$ cat src/rtl/clkdiv_pkg.sv
// Shared types and constants for the multi-channel programmable clock divider.
package clkdiv_pkg;

    localparam int NUM_CH_MAX = 16;
    localparam int DIV_W_DEF  = 16;

    typedef enum logic {
        IDLE = 1'b0,
        RUN  = 1'b1
    } clkdiv_state_t;

    // Holds DIV_W_DEF-bit fields; narrower DIV_W instances use the low bits.
    typedef struct packed {
        logic [DIV_W_DEF-1:0] div;
        logic [DIV_W_DEF-1:0] high;
    } clkdiv_cfg_t;

endpackage

$ cat src/rtl/clkdiv_chan.sv
// One divider channel: IDLE/RUN FSM, period counter, active and shadow
// settings, and registered clkout/tick outputs.
module clkdiv_chan
    import clkdiv_pkg::*;
#(
    parameter int DIV_W    = DIV_W_DEF,
    parameter int DEF_DIV  = 2,
    parameter int DEF_HIGH = 1
) (
    input  logic             clk,
    input  logic             reset_n,
    input  logic             en_i,
    input  logic             sync_i,
    input  logic             wr_i,
    input  logic [DIV_W-1:0] wr_div_i,
    input  logic [DIV_W-1:0] wr_high_i,
    output logic             clkout_o,
    output logic             tick_o,
    output logic             pend_o
);

    clkdiv_state_t    state_q, state_d;
    logic [DIV_W-1:0] cnt_q, cnt_d;
    clkdiv_cfg_t      act_q, act_d;
    clkdiv_cfg_t      shd_q, shd_d;
    logic             pend_q, pend_d;
    logic             clkout_q, clkout_d;
    logic             tick_q, tick_d;

    logic [DIV_W-1:0] eff_div;
    logic             last;
    logic             restart;

    always_comb begin
        state_d = state_q;
        cnt_d   = cnt_q;
        act_d   = act_q;
        shd_d   = shd_q;
        pend_d  = pend_q;
        restart = 1'b0;

        // A programmed period of zero behaves as a period of one.
        eff_div = (act_q.div[DIV_W-1:0] == '0) ? DIV_W'(1) : act_q.div[DIV_W-1:0];
        last    = (cnt_q == eff_div - DIV_W'(1));

        case (state_q)
            IDLE: begin
                cnt_d = '0;
                if (en_i) begin
                    state_d = RUN;
                    restart = 1'b1;
                end
            end
            RUN: begin
                if (sync_i || last) begin
                    restart = 1'b1;
                    if (!sync_i && !en_i) begin
                        state_d = IDLE;
                    end
                end else begin
                    cnt_d = cnt_q + DIV_W'(1);
                end
            end
            default: state_d = IDLE;
        endcase

        // Settings written before this edge take effect; a write on this edge waits.
        if (restart) begin
            cnt_d = '0;
            if (pend_q) begin
                act_d  = shd_q;
                pend_d = 1'b0;
            end
        end

        if (wr_i) begin
            shd_d.div  = DIV_W_DEF'(wr_div_i);
            shd_d.high = DIV_W_DEF'(wr_high_i);
            pend_d     = 1'b1;
        end

        clkout_d = (state_d == RUN) && (cnt_d < act_d.high[DIV_W-1:0]);
        tick_d   = (state_d == RUN) && (cnt_d == '0);
    end

    always_ff @(posedge clk or negedge reset_n) begin
        if (!reset_n) begin
            state_q    <= IDLE;
            cnt_q      <= '0;
            act_q.div  <= DIV_W_DEF'(DEF_DIV);
            act_q.high <= DIV_W_DEF'(DEF_HIGH);
            shd_q.div  <= DIV_W_DEF'(DEF_DIV);
            shd_q.high <= DIV_W_DEF'(DEF_HIGH);
            pend_q     <= 1'b0;
            clkout_q   <= 1'b0;
            tick_q     <= 1'b0;
        end else begin
            state_q  <= state_d;
            cnt_q    <= cnt_d;
            act_q    <= act_d;
            shd_q    <= shd_d;
            pend_q   <= pend_d;
            clkout_q <= clkout_d;
            tick_q   <= tick_d;
        end
    end

    assign clkout_o = clkout_q;
    assign tick_o   = tick_q;
    assign pend_o   = pend_q;

endmodule

$ cat src/rtl/multi_clkdiv.sv
// Multi-channel runtime-programmable clock divider: decodes configuration
// writes, broadcasts sync and instantiates one clkdiv_chan per channel.
module multi_clkdiv
    import clkdiv_pkg::*;
#(
    parameter int NUM_CH   = 4,
    parameter int DIV_W    = DIV_W_DEF,
    parameter int DEF_DIV  = 2,
    parameter int DEF_HIGH = 1,
    parameter int CH_W     = 2
) (
    input  logic              clk,
    input  logic              reset_n,
    input  logic [NUM_CH-1:0] en,
    input  logic              sync,
    input  logic              wr_en,
    input  logic [CH_W-1:0]   wr_ch,
    input  logic [DIV_W-1:0]  wr_div,
    input  logic [DIV_W-1:0]  wr_high,
    output logic [NUM_CH-1:0] clkout,
    output logic [NUM_CH-1:0] tick,
    output logic [NUM_CH-1:0] pend
);

    for (genvar i = 0; i < NUM_CH; i++) begin : g_ch
        logic wr_hit;

        // Channel numbers at or above NUM_CH match no instance and are dropped.
        assign wr_hit = wr_en && (32'(wr_ch) == i);

        clkdiv_chan #(
            .DIV_W    (DIV_W),
            .DEF_DIV  (DEF_DIV),
            .DEF_HIGH (DEF_HIGH)
        ) u_chan (
            .clk       (clk),
            .reset_n   (reset_n),
            .en_i      (en[i]),
            .sync_i    (sync),
            .wr_i      (wr_hit),
            .wr_div_i  (wr_div),
            .wr_high_i (wr_high),
            .clkout_o  (clkout[i]),
            .tick_o    (tick[i]),
            .pend_o    (pend[i])
        );
    end

endmodule

$ cat config.mk
export PLATFORM = asap7
export DESIGN_NAME = multi_clkdiv
export DESIGN_NICKNAME = d
export VERILOG_FILES = /design/src/rtl/clkdiv_pkg.sv /design/src/rtl/clkdiv_chan.sv /design/src/rtl/multi_clkdiv.sv
export SDC_FILE = /design/constraint.sdc
export NUM_CORES = 1
export LEC_CHECK = 0
export ABC_AREA = 1
export ABC_CLOCK_PERIOD_IN_PS = 735
export BUFFER_PORTS_ARGS = -buffer_cell BUFx2_ASAP7_75t_R
export CAP_MARGIN = 0
export CORE_MARGIN = 1
export CORE_UTILIZATION = 50
export CORNER = TC
export DETAILED_ROUTE_END_ITERATION = 10
export PLACE_DENSITY = 0.68
export SYNTH_ARGS = -nofsm -noshare
export SYNTH_HDL_FRONTEND = slang
export SYNTH_SLANG_ARGS = --single-unit
$ cat constraint.sdc
# times in ps, capacitances in fF
create_clock -name clk -period 735 [get_ports clk]
set_input_delay 110.25 -clock clk [delete_from_list [all_inputs] [get_ports clk]]
set_output_delay 110.25 -clock clk [all_outputs]
set_load 5 [all_outputs]
-- Word level (Yosys, flattened, before mapping)
Index checks and enable logic that the tools add are counted.
- register bits after elaboration: 336
- logic and storage cells: 157
- input port bits: 42
- output and inout port bits: 12
- equal/unequal tests: 7
- bitwise operators: 4
- add/subtract/negate cells: 8
- magnitude comparators: 4
- reduce and logical (&&, ||, !) cells: 42
- muxes and demuxes: 56
- operator list (kind ; count):
    16-bit 2-to-1 mux ; 20
    16-bit zero test ; 8
    16-bit one-hot mux with 2 select lines ; 4
    16-bit by 1-bit adder with 16-bit output (second input constant) ; 4
    16-bit equality test ; 4
    16-bit less-than comparator ; 4
    16-bit by 1-bit subtractor with 16-bit output (second input constant) ; 4
    1-bit 2-to-1 mux ; 24
    1-bit logical AND ; 16
    1-bit one-hot mux with 2 select lines ; 8
    2-bit AND reduction ; 4
    2-bit nonzero test ; 4
    1-bit zero test ; 5
    2-bit equality test (second input constant) ; 2
    1-bit logical OR ; 4
    1-bit NOT ; 4
    2-bit by 1-bit equality test with 1-bit output (second input constant) ; 1
    2-bit zero test ; 1

-- Depth between registers and ports, before layout
Gate-level depths: netlist of the first run.
- word-level depth: 10
- gate-level depth with buffers: 24
- gate-level depth less buffers: 24

-- Cells and area by module
A second synthesis of the first run with hierarchy kept.
- cell total of the unflattened synthesis: 2499
- area, all modules: 335.005 um^2
- modules (own cells, without submodules) (module ; area an instance (um^2) ; instances ; sequential area each (um^2) ; cells an instance):
    clkdiv_chan at g_ch[1].u_chan ... ; 83.558 ; 3 ; 31.843 ; 623
    clkdiv_chan at g_ch[0].u_chan ; 83.573 ; 1 ; 31.843 ; 623
    multi_clkdiv ; 0.758 ; 1 ; 0.000 ; 7

-- Least setup slack after synthesis of the first run
No wires, ideal clock.
- path kind: flip-flop to flip-flop
- start point: register g_ch[0].u_chan.act_q[21] (netlist name)
- end point: register g_ch[0].u_chan.clkout_q
- cell stages (with the launch flop): 19
- required time: 712.1 ps
- period minus slack after synthesis: 554.2 ps
- path slack: 180.8 ps
- buffers on the path: 1
- library setup time: 22.9 ps
- data arrival time: 531.3 ps
- cells stage by stage: DFFASRHQNx1 > AND4x2 > NAND2x1 > OAI21x1 > NOR3x1 > XOR2x2 > INVx1 > NAND2x1 > NOR3x1 > NAND2x2 > AOI21x1 > BUFx4f > NAND3x1 > NAND2x1 > XOR2x2 > NOR2x1 > NAND2x1 > NOR2x1 > AOI21x1
- cells in the longest elaborated chain, start to end: 10
- elaborated cells between the ends (all ways): 15
- those cells by class: add/sub (1); order compare (1); eq/ne (1); mux (9); reduce/logical (3)
- ends and longest elaborated chain (element ; RTL line ; RTL):
    start: declaration ; clkdiv_chan.sv:24 ; clkdiv_cfg_t act_q, act_d;
    start signal: assignment ; clkdiv_chan.sv:100 ; act_q <= act_d;
    16-bit zero test ; clkdiv_chan.sv:43 ; eff_div = (act_q.div[DIV_W-1:0] == '0) ? DIV_W'(1) : act_q.div[DIV_W-1:0];
    16-bit 2-to-1 mux (*) ; clkdiv_chan.sv:43 ;
    16-bit by 1-bit subtractor with 16-bit output (*) ; clkdiv_chan.sv:44 ; last = (cnt_q == eff_div - DIV_W'(1));
    16-bit equality test (*) ; clkdiv_chan.sv:44 ;
    1-bit logical OR (*) ; clkdiv_chan.sv:55 ; if (sync_i || last) begin
    16-bit 2-to-1 mux or 1-bit 2-to-1 mux (tied branches) ; clkdiv_chan.sv:55 ;
    16-bit one-hot mux with 2 select lines or 1-bit one-hot mux with 2 select lines (tied branches) ; clkdiv_chan.sv:46 ; case (state_q)
    16-bit 2-to-1 mux ; clkdiv_chan.sv:68 ; if (restart) begin
    16-bit less-than comparator ; clkdiv_chan.sv:82 ; clkout_d = (state_d == RUN) && (cnt_d < act_d.high[DIV_W-1:0]);
    1-bit logical AND (*) ; clkdiv_chan.sv:82 ;
    net g_ch[0].u_chan.clkout_d ; clkdiv_chan.sv:27 ; logic clkout_q, clkout_d;
    end signal: assignment ; clkdiv_chan.sv:103 ; clkout_q <= clkout_d;
    end: declaration ; clkdiv_chan.sv:27 ;
Mark *: on every way through the listed nets, which the timed path passes. The rest lies on a longest branch.
A chain may end at the register's enable or synchronous reset.

==> flow_metrics.env, run 1 <==
export IMPL_cts_made_buffers=21
export IMPL_drc=0
export IMPL_grt_setup_unrepaired="false"
export IMPL_io_pins=54
export IMPL_dr_pass1_iters=4
export IMPL_worst_setup_path_start_kind="flip-flop"
export IMPL_grt_start_max_net_pins=122
export IMPL_p_leak_nw=220.8
export IMPL_finalCritPeriodShare=0.9317
export IMPL_cts_tree="done"
export IMPL_postRouteAntennaNets=0
export IMPL_cp_max_fo=13
export IMPL_slew_headroom=0.1177
export IMPL_cts_setup_buffers=0
export IMPL_powerDensity_nw_per_um2=5090
export IMPL_dpl_cell_count=2921
export IMPL_finalNonFillerCells=2954
export IMPL_syn2layout_area_growth_pct=7.886
export IMPL_fin_crit_ps=684.8
export IMPL_drt_iter0_markers=469
export IMPL_synth_comb_area_leader="simple AND/OR/NAND/NOR gates"
export IMPL_drt_wirelength_per_cell_um=2.233
export IMPL_max_clock_path_buffers=3
export IMPL_wl_m4_um=627
export IMPL_skew_ps=9.656
export IMPL_nFillCells=3380
export IMPL_cts_repair_resized=0
export IMPL_avgViaCountPerCell=7.146
export IMPL_dieHeight_um=27.35
export IMPL_postCtsHoldBufs=0
export IMPL_overflow=0
export IMPL_wl_um=6596
export IMPL_vias=21110
export IMPL_synth_compound_area_frac=0.1779
export IMPL_ys_ff_latch=336
export IMPL_grt_pass1_wl_um=10320
export IMPL_synth_cells=2402
export IMPL_final_common_cell="NOR2x1"
export IMPL_clock_sinks=336
export IMPL_gp_congestion=0.5794
export IMPL_grt_pass1_vias=19420
export IMPL_cts_htree_levels=1
export IMPL_dieArea_um2=748.1
export IMPL_hpwlAfterDp_um=4866
export IMPL_diodes=0
export IMPL_final_cell_area_um2=346.7
export IMPL_grtUsageTotal=0.1070
export IMPL_dpl_cell_area_um2=338.9
export IMPL_synth_fa_ha_area_frac=0.0008167
export IMPL_worstHoldPathType="primary input to asynchronous set/reset pin"
export IMPL_final_cell_mix="NOR2x1 (370), DFFASRHQNx1 (336), TIEHIx1 (336)"
export IMPL_clockRootBuffer="BUFx8"
export IMPL_wl_m3_um=3338
export IMPL_fin_setup_tns_ps=0
export IMPL_design_core_area_um2=634.6
export IMPL_critical_path_required_ps=807
export IMPL_hold_viol_final=0
export IMPL_finalSetupViolations=0
export IMPL_max_freq_mhz=1460
export IMPL_synthSimpleGateAreaFrac=0.2983
export IMPL_maxSlewViolCount=0
export IMPL_path_clk_slew_ps=17
export IMPL_synth_xor_area_frac=0.05195
export IMPL_insertion_delay_ps=94
export IMPL_syn_avg_cell_area_um2=0.1338
export IMPL_drive_above_1_share=0.1257
export IMPL_ys_seq_area_frac=0.3964
export IMPL_start_util=0.5064
export IMPL_vdd_drop_max_uv=2042
export IMPL_status="complete, no violations"
export IMPL_synth_cell_types=39
export IMPL_final_nets=2753
export IMPL_syn_area_um2=321.3
export IMPL_rows=93
export IMPL_critPathKind="flip-flop to flip-flop"
export IMPL_worst_slew_pin_slew_ps=282.3
export IMPL_cap_viol_max_count=0
export IMPL_cp_data_arrival_time_ps=757
export IMPL_dieWidth_um=27.35
export IMPL_portBuffers=53
export IMPL_wl_m2_um=2531
export IMPL_yosysWarnings=1
export IMPL_critPathCaptureType="flip-flop"
sequential cells by signal (all words and copies together), names as in the netlist:
name and cells:
g_ch.u_chan.cnt_q 64, g_ch.u_chan.clkout_o 4, g_ch.u_chan.shd_q 128, g_ch.u_chan.pend_o 4, g_ch.u_chan.tick_o 4, g_ch.u_chan.state_q 4, g_ch.u_chan.act_q 128
worst paths after layout:
kind / from / end / slack [ps] / cells past startpoint
max: g_ch[3].u_chan.act_q[24] / g_ch[3].u_chan.clkout_o / 50 / 23
min: reset_n / g_ch[0].u_chan.tick_o / 38 / 1
max reg2reg: g_ch[3].u_chan.act_q[24] / g_ch[3].u_chan.clkout_o / 50 / 23
min reg2reg: g_ch[2].u_chan.shd_q[22] / g_ch[2].u_chan.act_q[22] / 50 / 1
max in group asynchronous: reset_n / g_ch[1].u_chan.shd_q[0] / 493 / 2
min in group clk: en[3] / g_ch[3].u_chan.state_q / 49 / 3
layer usage:
metal,GRT usage,part of all wire
M3,0.2243,0.51
M4,0.01751,0.095
M5,0.01101,0.015
M7,0,0
M6,0,0
M2,0.2683,0.38
cell families after synthesis:
family / after synthesis
fa+ha+maj: 2
other cells: 1
simple gates: 979
compound gates: 547
flops: 336
buf+inv: 433
xor+xnor: 104
cell type report:
cell class,instances,area (µm²),share of cell area
sequential,336,127.4,0.3674
inverter,306,13.59,0.03920
clock inverter,6,0.8311,0.002397
multi-input combinational,1632,170.0,0.4903
clock buffer,27,6.969,0.02010
tap,233,6.794,0.01960
tie,336,14.70,0.04239
timing repair buffer,78,6.444,0.01859
through the flow:
step	total power, mW	util	setup WS, ps	hold WS (ps)
after floorplan	1.293	-	180.8	56.72
after global placement	1.363	0.5340	70.34	58.08
after detailed placement	1.373	0.5340	59.94	58.68
after CTS	1.772	0.5463	54.44	37.59
after global routing	1.828	0.5463	24.42	40.72
final	1.765	0.5463	50.20	38.08
report_power, final:
| part | switching [mW] | internal [mW] | leakage, nW |
|---|---|---|---|
| logic | 0.402 | 0.296 | 153 |
| registers | 0.104 | 0.563 | 56.2 |
| clock network | 0.197 | 0.203 | 11.6 |
worst max-delay path, cell delays in order, from the launching register on:
cell	delay [ps]
DFFASRHQNx1	83
NAND2x2	28
NOR2x2	31
NAND2x2	26
OAI21x1	21
NOR3x1	47
BUFx3	40
OAI21x1	15
INVx1	16
NOR2x1	12
NAND2x1	16
NOR2x1	13
NAND2x1	15
NOR3x1	27
OAI21x1	57
NOR2x2	57
NOR2x1	31
NOR2x2	20
XOR2x2	30
NAND2x1	15
NOR2x1	13
NAND2x1	15
NOR2x1	14
NOR2x1	10
cells in the mapped netlist (all sizes together):
cell type	instances	area [µm²]
OR4	6	0.6124
OAI21	165	19.25
NOR2	383	34.26
OAI22	4	0.5832
XOR2	82	13.15
NAND2	289	26.56
AND3	73	6.415
NOR3	32	5.263
AND4	25	2.566
NAND3	64	10.53
DFFASRHQN	336	127.4
AOI21	132	15.40
TIEHI	1	0.04374
AO21	226	19.77
OA21	17	1.735
AND2	47	4.228
OR3	46	4.024
OR5	3	0.3499
INV	306	13.59
AND5	3	0.3499
OR2	8	0.6998
AOI22	3	0.4374
XNOR2	22	3.543
MAJ	2	0.2624
BUF	127	10.35
Note: power is estimated with default switching activity, not from simulation.
==> inputs of run 2 (changes only) <==
--- a/config.mk
+++ b/config.mk
@@ -10,10 +10,10 @@
 export BUFFER_PORTS_ARGS = -buffer_cell BUFx2_ASAP7_75t_R
 export CAP_MARGIN = 0
 export CORE_MARGIN = 1
-export CORE_UTILIZATION = 50
+export CORE_UTILIZATION = 49
 export CORNER = TC
 export DETAILED_ROUTE_END_ITERATION = 10
-export PLACE_DENSITY = 0.68
+export PLACE_DENSITY = 0.67
 export SYNTH_ARGS = -nofsm -noshare
 export SYNTH_HDL_FRONTEND = slang
 export SYNTH_SLANG_ARGS = --single-unit
==> flow_metrics.env, run 2 (synthesized netlist as in run 1, its figures left out) <==
export IMPL_final_cell_mix="NOR2x1 (370), DFFASRHQNx1 (336), TIEHIx1 (336)"
export IMPL_holdWs_ps=19.54
export IMPL_fin_crit_ps=675.6
export IMPL_pre_cts_ws_ps=66.79
export IMPL_status="complete, no violations"
export IMPL_io_pins=54
export IMPL_cp_max_fo=14
export IMPL_max_clock_path_buffers=3
export IMPL_path_clk_slew_ps=18
export IMPL_postCtsHoldBufs=0
export IMPL_worstHoldPathType="primary input to asynchronous set/reset pin"
export IMPL_slew_headroom=0.1882
export IMPL_worst_slew_pin_slew_ps=259.8
export IMPL_maxSlewViolCount=0
export IMPL_fin_ws_ps=59.37
export IMPL_critical_path_required_ps=807
export IMPL_dr_pass1_iters=4
export IMPL_diodes=0
export IMPL_p_leak_nw=222.0
export IMPL_gp_congestion=0.5889
export IMPL_hpwlAfterDp_um=4917
export IMPL_ff2ff_path_depth=23
export IMPL_grtUsageTotal=0.1033
export IMPL_final_nets=2754
export IMPL_hold_viol_final=0
export IMPL_cap_viol_max_count=0
export IMPL_cts_htree_levels=1
export IMPL_insertion_delay_ps=93
export IMPL_reg2reg_to="g_ch[3].u_chan.clkout_o"
export IMPL_postRouteAntennaNets=0
export IMPL_dpl_cell_area_um2=339.4
export IMPL_rrSetupSlack_ps=59
export IMPL_portBuffers=53
export IMPL_wl_m4_um=661
export IMPL_reg2reg_from="g_ch[3].u_chan.act_q[24]"
export IMPL_grt_setup_unrepaired="false"
export IMPL_cts_repair_resized=0
export IMPL_drt_iter0_markers=536
export IMPL_dieArea_um2=762.2
export IMPL_overflow=0
export IMPL_drt_wirelength_per_cell_um=2.222
export IMPL_cp_data_arrival_time_ps=748
export IMPL_finish_utilization=0.5357
export IMPL_clock_sinks=336
export IMPL_cts_made_buffers=20
export IMPL_cts_tree="done"
export IMPL_biggestRegsByFlops="g_ch.u_chan.act_q: 128 flops, g_ch.u_chan.shd_q: 128 flops, g_ch.u_chan.cnt_q: 64 flops"
export IMPL_wl_um=6576
export IMPL_powerDensity_nw_per_um2=5111
export IMPL_grt_start_max_net_pins=95
export IMPL_syn2layout_area_growth_pct=8.067
export IMPL_clockRootBuffer="BUFx8"
export IMPL_vias=21080
export IMPL_rows=94
export IMPL_critPathCaptureType="flip-flop"
export IMPL_grt_pass1_vias=19150
export IMPL_fin_setup_tns_ps=0
export IMPL_design_core_area_um2=648.3
export IMPL_vdd_drop_max_uv=2091
export IMPL_drive_above_1_share=0.1267
export IMPL_final_common_cell="NOR2x1"
export IMPL_start_util=0.4957
export IMPL_dieWidth_um=27.61
export IMPL_worst_setup_path_start_kind="flip-flop"
export IMPL_grt_pass1_wl_um=10210
export IMPL_wl_m2_um=2521
export IMPL_skew_ps=10.29
export IMPL_cts_setup_buffers=0
export IMPL_avgViaCountPerCell=7.122
export IMPL_drc=0
export IMPL_final_cell_area_um2=347.3
export IMPL_max_freq_mhz=1480
export IMPL_finalSetupViolations=0
export IMPL_critPathKind="flip-flop to flip-flop"
export IMPL_wl_m3_um=3314
export IMPL_finalCritPeriodShare=0.9192
export IMPL_dieHeight_um=27.61
[run 2: final cells by class]
| cell class | count | area, µm² |
|---|---|---|
| Inverter | 306 | 13.59 |
| Fill cell | 3345 | 301.0 |
| Timing Repair Buffer | 80 | 6.853 |
| Tie cell | 336 | 14.70 |
| Clock buffer | 32 | 7.727 |
| Tap cell | 236 | 6.882 |
| Clock inverter | 2 | 0.1604 |
| Multi-Input combinational cell | 1632 | 170.0 |
| Sequential cell | 336 | 127.4 |
[run 2: through the flow]
step           std cells  power (mW)
2_1_floorplan       2737       1.293
4_1_cts             2960       1.781
3_3_place_gp        2926       1.364
3_5_place_dp        2926       1.375
6_report            2960       1.775
5_1_grt             2960       1.837
[run 2: worst max-delay path, stage by stage, from the launching register on]
cell	delay, ps
DFFASRHQNx1	83
NAND2x2	28
NOR2x2	30
NAND2x2	26
OAI21x1	21
NOR3x1	44
BUFx3	40
NOR2x1	15
NAND2x1	15
NAND2x1	11
NOR2x1	13
NAND2x1	10
NOR2x1	14
NAND3x1	25
AOI21x1	68
BUFx3	56
NAND3x1	23
NAND2x1	33
NOR2x1	16
AOI21x1	17
OAI21x1	17
AOI21x1	16
NOR2x1	13
NOR2x1	10
[run 2: worst max path at each step]
stage | start | to | slack [ps] | depth (start not counted)
floorplan | g_ch[0].u_chan.act_q[21] | g_ch[0].u_chan.clkout_o | 181 | 18
global placement | g_ch[3].u_chan.act_q[24] | g_ch[3].u_chan.clkout_o | 75 | 23
detailed placement | g_ch[3].u_chan.act_q[24] | g_ch[3].u_chan.clkout_o | 67 | 23
CTS | g_ch[3].u_chan.act_q[24] | g_ch[3].u_chan.clkout_o | 63 | 23
global route | g_ch[3].u_chan.act_q[24] | g_ch[3].u_chan.clkout_o | 28 | 23
finish | g_ch[3].u_chan.act_q[24] | g_ch[3].u_chan.clkout_o | 59 | 23
[run 2: where the power goes]
group	switching [mW]	internal (mW)	leakage (nW)
logic	0.403	0.297	154
registers	0.104	0.563	56.2
clock network	0.191	0.218	12.0
total	0.697	1.08	222
[run 2: routing by layer]
metal  track usage  share of wire
M2          0.2565           0.38
M6               0              0
M5        0.009592          0.012
M3          0.2168           0.50
M4         0.02035           0.10
M7               0              0
==> inputs of run 3 (changes only) <==
--- a/config.mk
+++ b/config.mk
@@ -13,7 +13,7 @@
 export CORE_UTILIZATION = 49
 export CORNER = TC
 export DETAILED_ROUTE_END_ITERATION = 10
-export PLACE_DENSITY = 0.67
+export PLACE_DENSITY = 0.7
 export SYNTH_ARGS = -nofsm -noshare
 export SYNTH_HDL_FRONTEND = slang
 export SYNTH_SLANG_ARGS = --single-unit
==> flow_metrics.env, run 3 (synthesized netlist as in run 1, its figures left out) <==
export IMPL_status="complete, no violations"
export IMPL_avgViaCountPerCell=7.054
export IMPL_hpwlAfterDp_um=4808
export IMPL_portBuffers=53
export IMPL_final_cell_area_um2=347.7
export IMPL_holdWs_ps=25.02
export IMPL_fin_setup_tns_ps=0
export IMPL_cts_setup_buffers=0
export IMPL_wl_um=6454
export IMPL_rows=94
export IMPL_fin_crit_ps=669.0
export IMPL_finalNonFillerCells=2960
export IMPL_cap_viol_max_count=0
export IMPL_overflow=0
export IMPL_grtUsageTotal=0.1019
export IMPL_path_buf_inv=2
export IMPL_slew_headroom=0.1319
export IMPL_grt_start_max_net_pins=122
export IMPL_grt_pass1_vias=19400
export IMPL_max_freq_mhz=1495
export IMPL_finalSetupViolations=0
export IMPL_hold_viol_final=0
export IMPL_critPathSlowestCell="DFFASRHQNx1"
export IMPL_rrSetupSlack_ps=66
export IMPL_ff2ff_path_depth=21
export IMPL_clock_sinks=336
export IMPL_dieWidth_um=27.61
export IMPL_cts_tree="done"
export IMPL_start_util=0.4957
export IMPL_critPathCaptureType="flip-flop"
export IMPL_clockRootBuffer="BUFx8"
export IMPL_max_clock_path_buffers=3
export IMPL_dpl_cell_count=2924
export IMPL_postRouteAntennaNets=0
export IMPL_path_clk_slew_ps=21
export IMPL_drive_above_1_share=0.1267
export IMPL_critPathKind="flip-flop to flip-flop"
export IMPL_p_total_mw=1.777
export IMPL_maxSlewViolCount=0
export IMPL_dpl_cell_area_um2=339.0
export IMPL_finalCritPeriodShare=0.9102
export IMPL_nFillCells=3316
export IMPL_io_pins=54
export IMPL_cp_data_arrival_time_ps=745
export IMPL_p_leak_nw=221.6
export IMPL_gp_congestion=0.5897
export IMPL_insertion_delay_ps=97
export IMPL_cpPeakStageDelay_ps=83
export IMPL_diodes=0
export IMPL_drt_iter0_markers=501
export IMPL_final_common_cell="NOR2x1"
export IMPL_grt_setup_unrepaired="false"
export IMPL_critical_path_top_delay_family="simple AND/OR/NAND/NOR gates"
export IMPL_worst_setup_path_start_kind="flip-flop"
export IMPL_critical_path_required_ps=811
export IMPL_powerDensity_nw_per_um2=5111
export IMPL_cts_repair_resized=0
export IMPL_cts_made_buffers=20
export IMPL_cp_max_fo=14
export IMPL_postCtsHoldBufs=0
export IMPL_cpMostUsedCell="NOR2x1"
export IMPL_cts_htree_levels=1
export IMPL_dieHeight_um=27.61
export IMPL_final_cell_mix="NOR2x1 (370), DFFASRHQNx1 (336), TIEHIx1 (336)"
export IMPL_vias=20880
export IMPL_dieArea_um2=762.2
export IMPL_vdd_drop_max_uv=2585
export IMPL_drc=0
export IMPL_grt_pass1_wl_um=10140
export IMPL_final_nets=2752
export IMPL_worst_slew_pin_slew_ps=277.8
export IMPL_design_core_area_um2=648.3
export IMPL_biggestRegsByFlops="g_ch.u_chan.act_q: 128 flops, g_ch.u_chan.shd_q: 128 flops, g_ch.u_chan.cnt_q: 64 flops"
export IMPL_worstPathCellList="NAND2x2 > NOR2x2 > NAND2x2 > OAI21x1 > NOR3x1 > BUFx3 > AOI21x1 > NOR2x1 > NOR2x1 > NOR3x1 > NAND3x1 > AOI21x1 > BUFx3 > NAND3x1 > NAND2x1 > NOR2x1 > AOI21x1 > OAI21x1 > AOI21x1 > NOR2x1 > NOR2x1"
export IMPL_reg2reg_to="g_ch[3].u_chan.clkout_o"
export IMPL_worstHoldPathType="primary input to asynchronous set/reset pin"
export IMPL_skew_ps=12.74
export IMPL_drt_wirelength_per_cell_um=2.180
export IMPL_syn2layout_area_growth_pct=8.208
export IMPL_dr_pass1_iters=4
export IMPL_reg2reg_from="g_ch[3].u_chan.act_q[24]"
[run 3: cell types whose count changed in the layout (fill, tap and decap cells not counted), moves of 2 or more]
cell,before,now
BUFx8,5,7
INVx5,0,4
BUFx2,58,52
CKINVDCx5p33,0,2
BUFx10,5,2
[run 3: area by class of cell]
class | instances | area [µm²] | share of cell area
tie cells | 336 | 14.70 | 0.04227
well taps | 236 | 6.882 | 0.01979
clock buffers | 25 | 6.911 | 0.01988
flip-flops and latches | 336 | 127.4 | 0.3663
multi-input cells | 1632 | 170.0 | 0.4889
inverters | 306 | 13.59 | 0.03908
repair buffers | 78 | 6.503 | 0.01870
clock inverters | 11 | 1.779 | 0.005116
[run 3: layer usage]
layer / track usage / vias to the layer above / routed length, µm
M1: - / 7911 / -
M3: 0.2109 / 1014 / 3220
M6: 0 / 0 / 0
M2: 0.2564 / 11880 / 2469
M5: 0.01206 / 0 / 99
M7: 0 / - / 0
M4: 0.01752 / 77 / 666
[run 3: per-stage QoR]
stage / setup WS, ps / utilization
final: 66.00 / 0.5364
after global routing: 34.61 / 0.5364
after CTS: 67.09 / 0.5364
after detailed placement: 70.10 / 0.5230
after global placement: 82.26 / 0.5230
after floorplan: 180.8 / -
[run 3: where the power goes]
group / switching [mW] / internal [mW]
sequential: 0.104 / 0.562
clock: 0.205 / 0.207
combinational: 0.402 / 0.296
total: 0.711 / 1.07
[run 3: how the worst max path moves through the flow]
stage	start	endpoint	cells past startpoint
global route	g_ch[3].u_chan.act_q[24]	g_ch[3].u_chan.clkout_o	21
global placement	g_ch[3].u_chan.act_q[24]	g_ch[3].u_chan.clkout_o	24
CTS	g_ch[3].u_chan.act_q[24]	g_ch[3].u_chan.clkout_o	21
floorplan	g_ch[0].u_chan.act_q[21]	g_ch[0].u_chan.clkout_o	18
finish	g_ch[3].u_chan.act_q[24]	g_ch[3].u_chan.clkout_o	21
detailed placement	g_ch[3].u_chan.act_q[24]	g_ch[3].u_chan.clkout_o	21
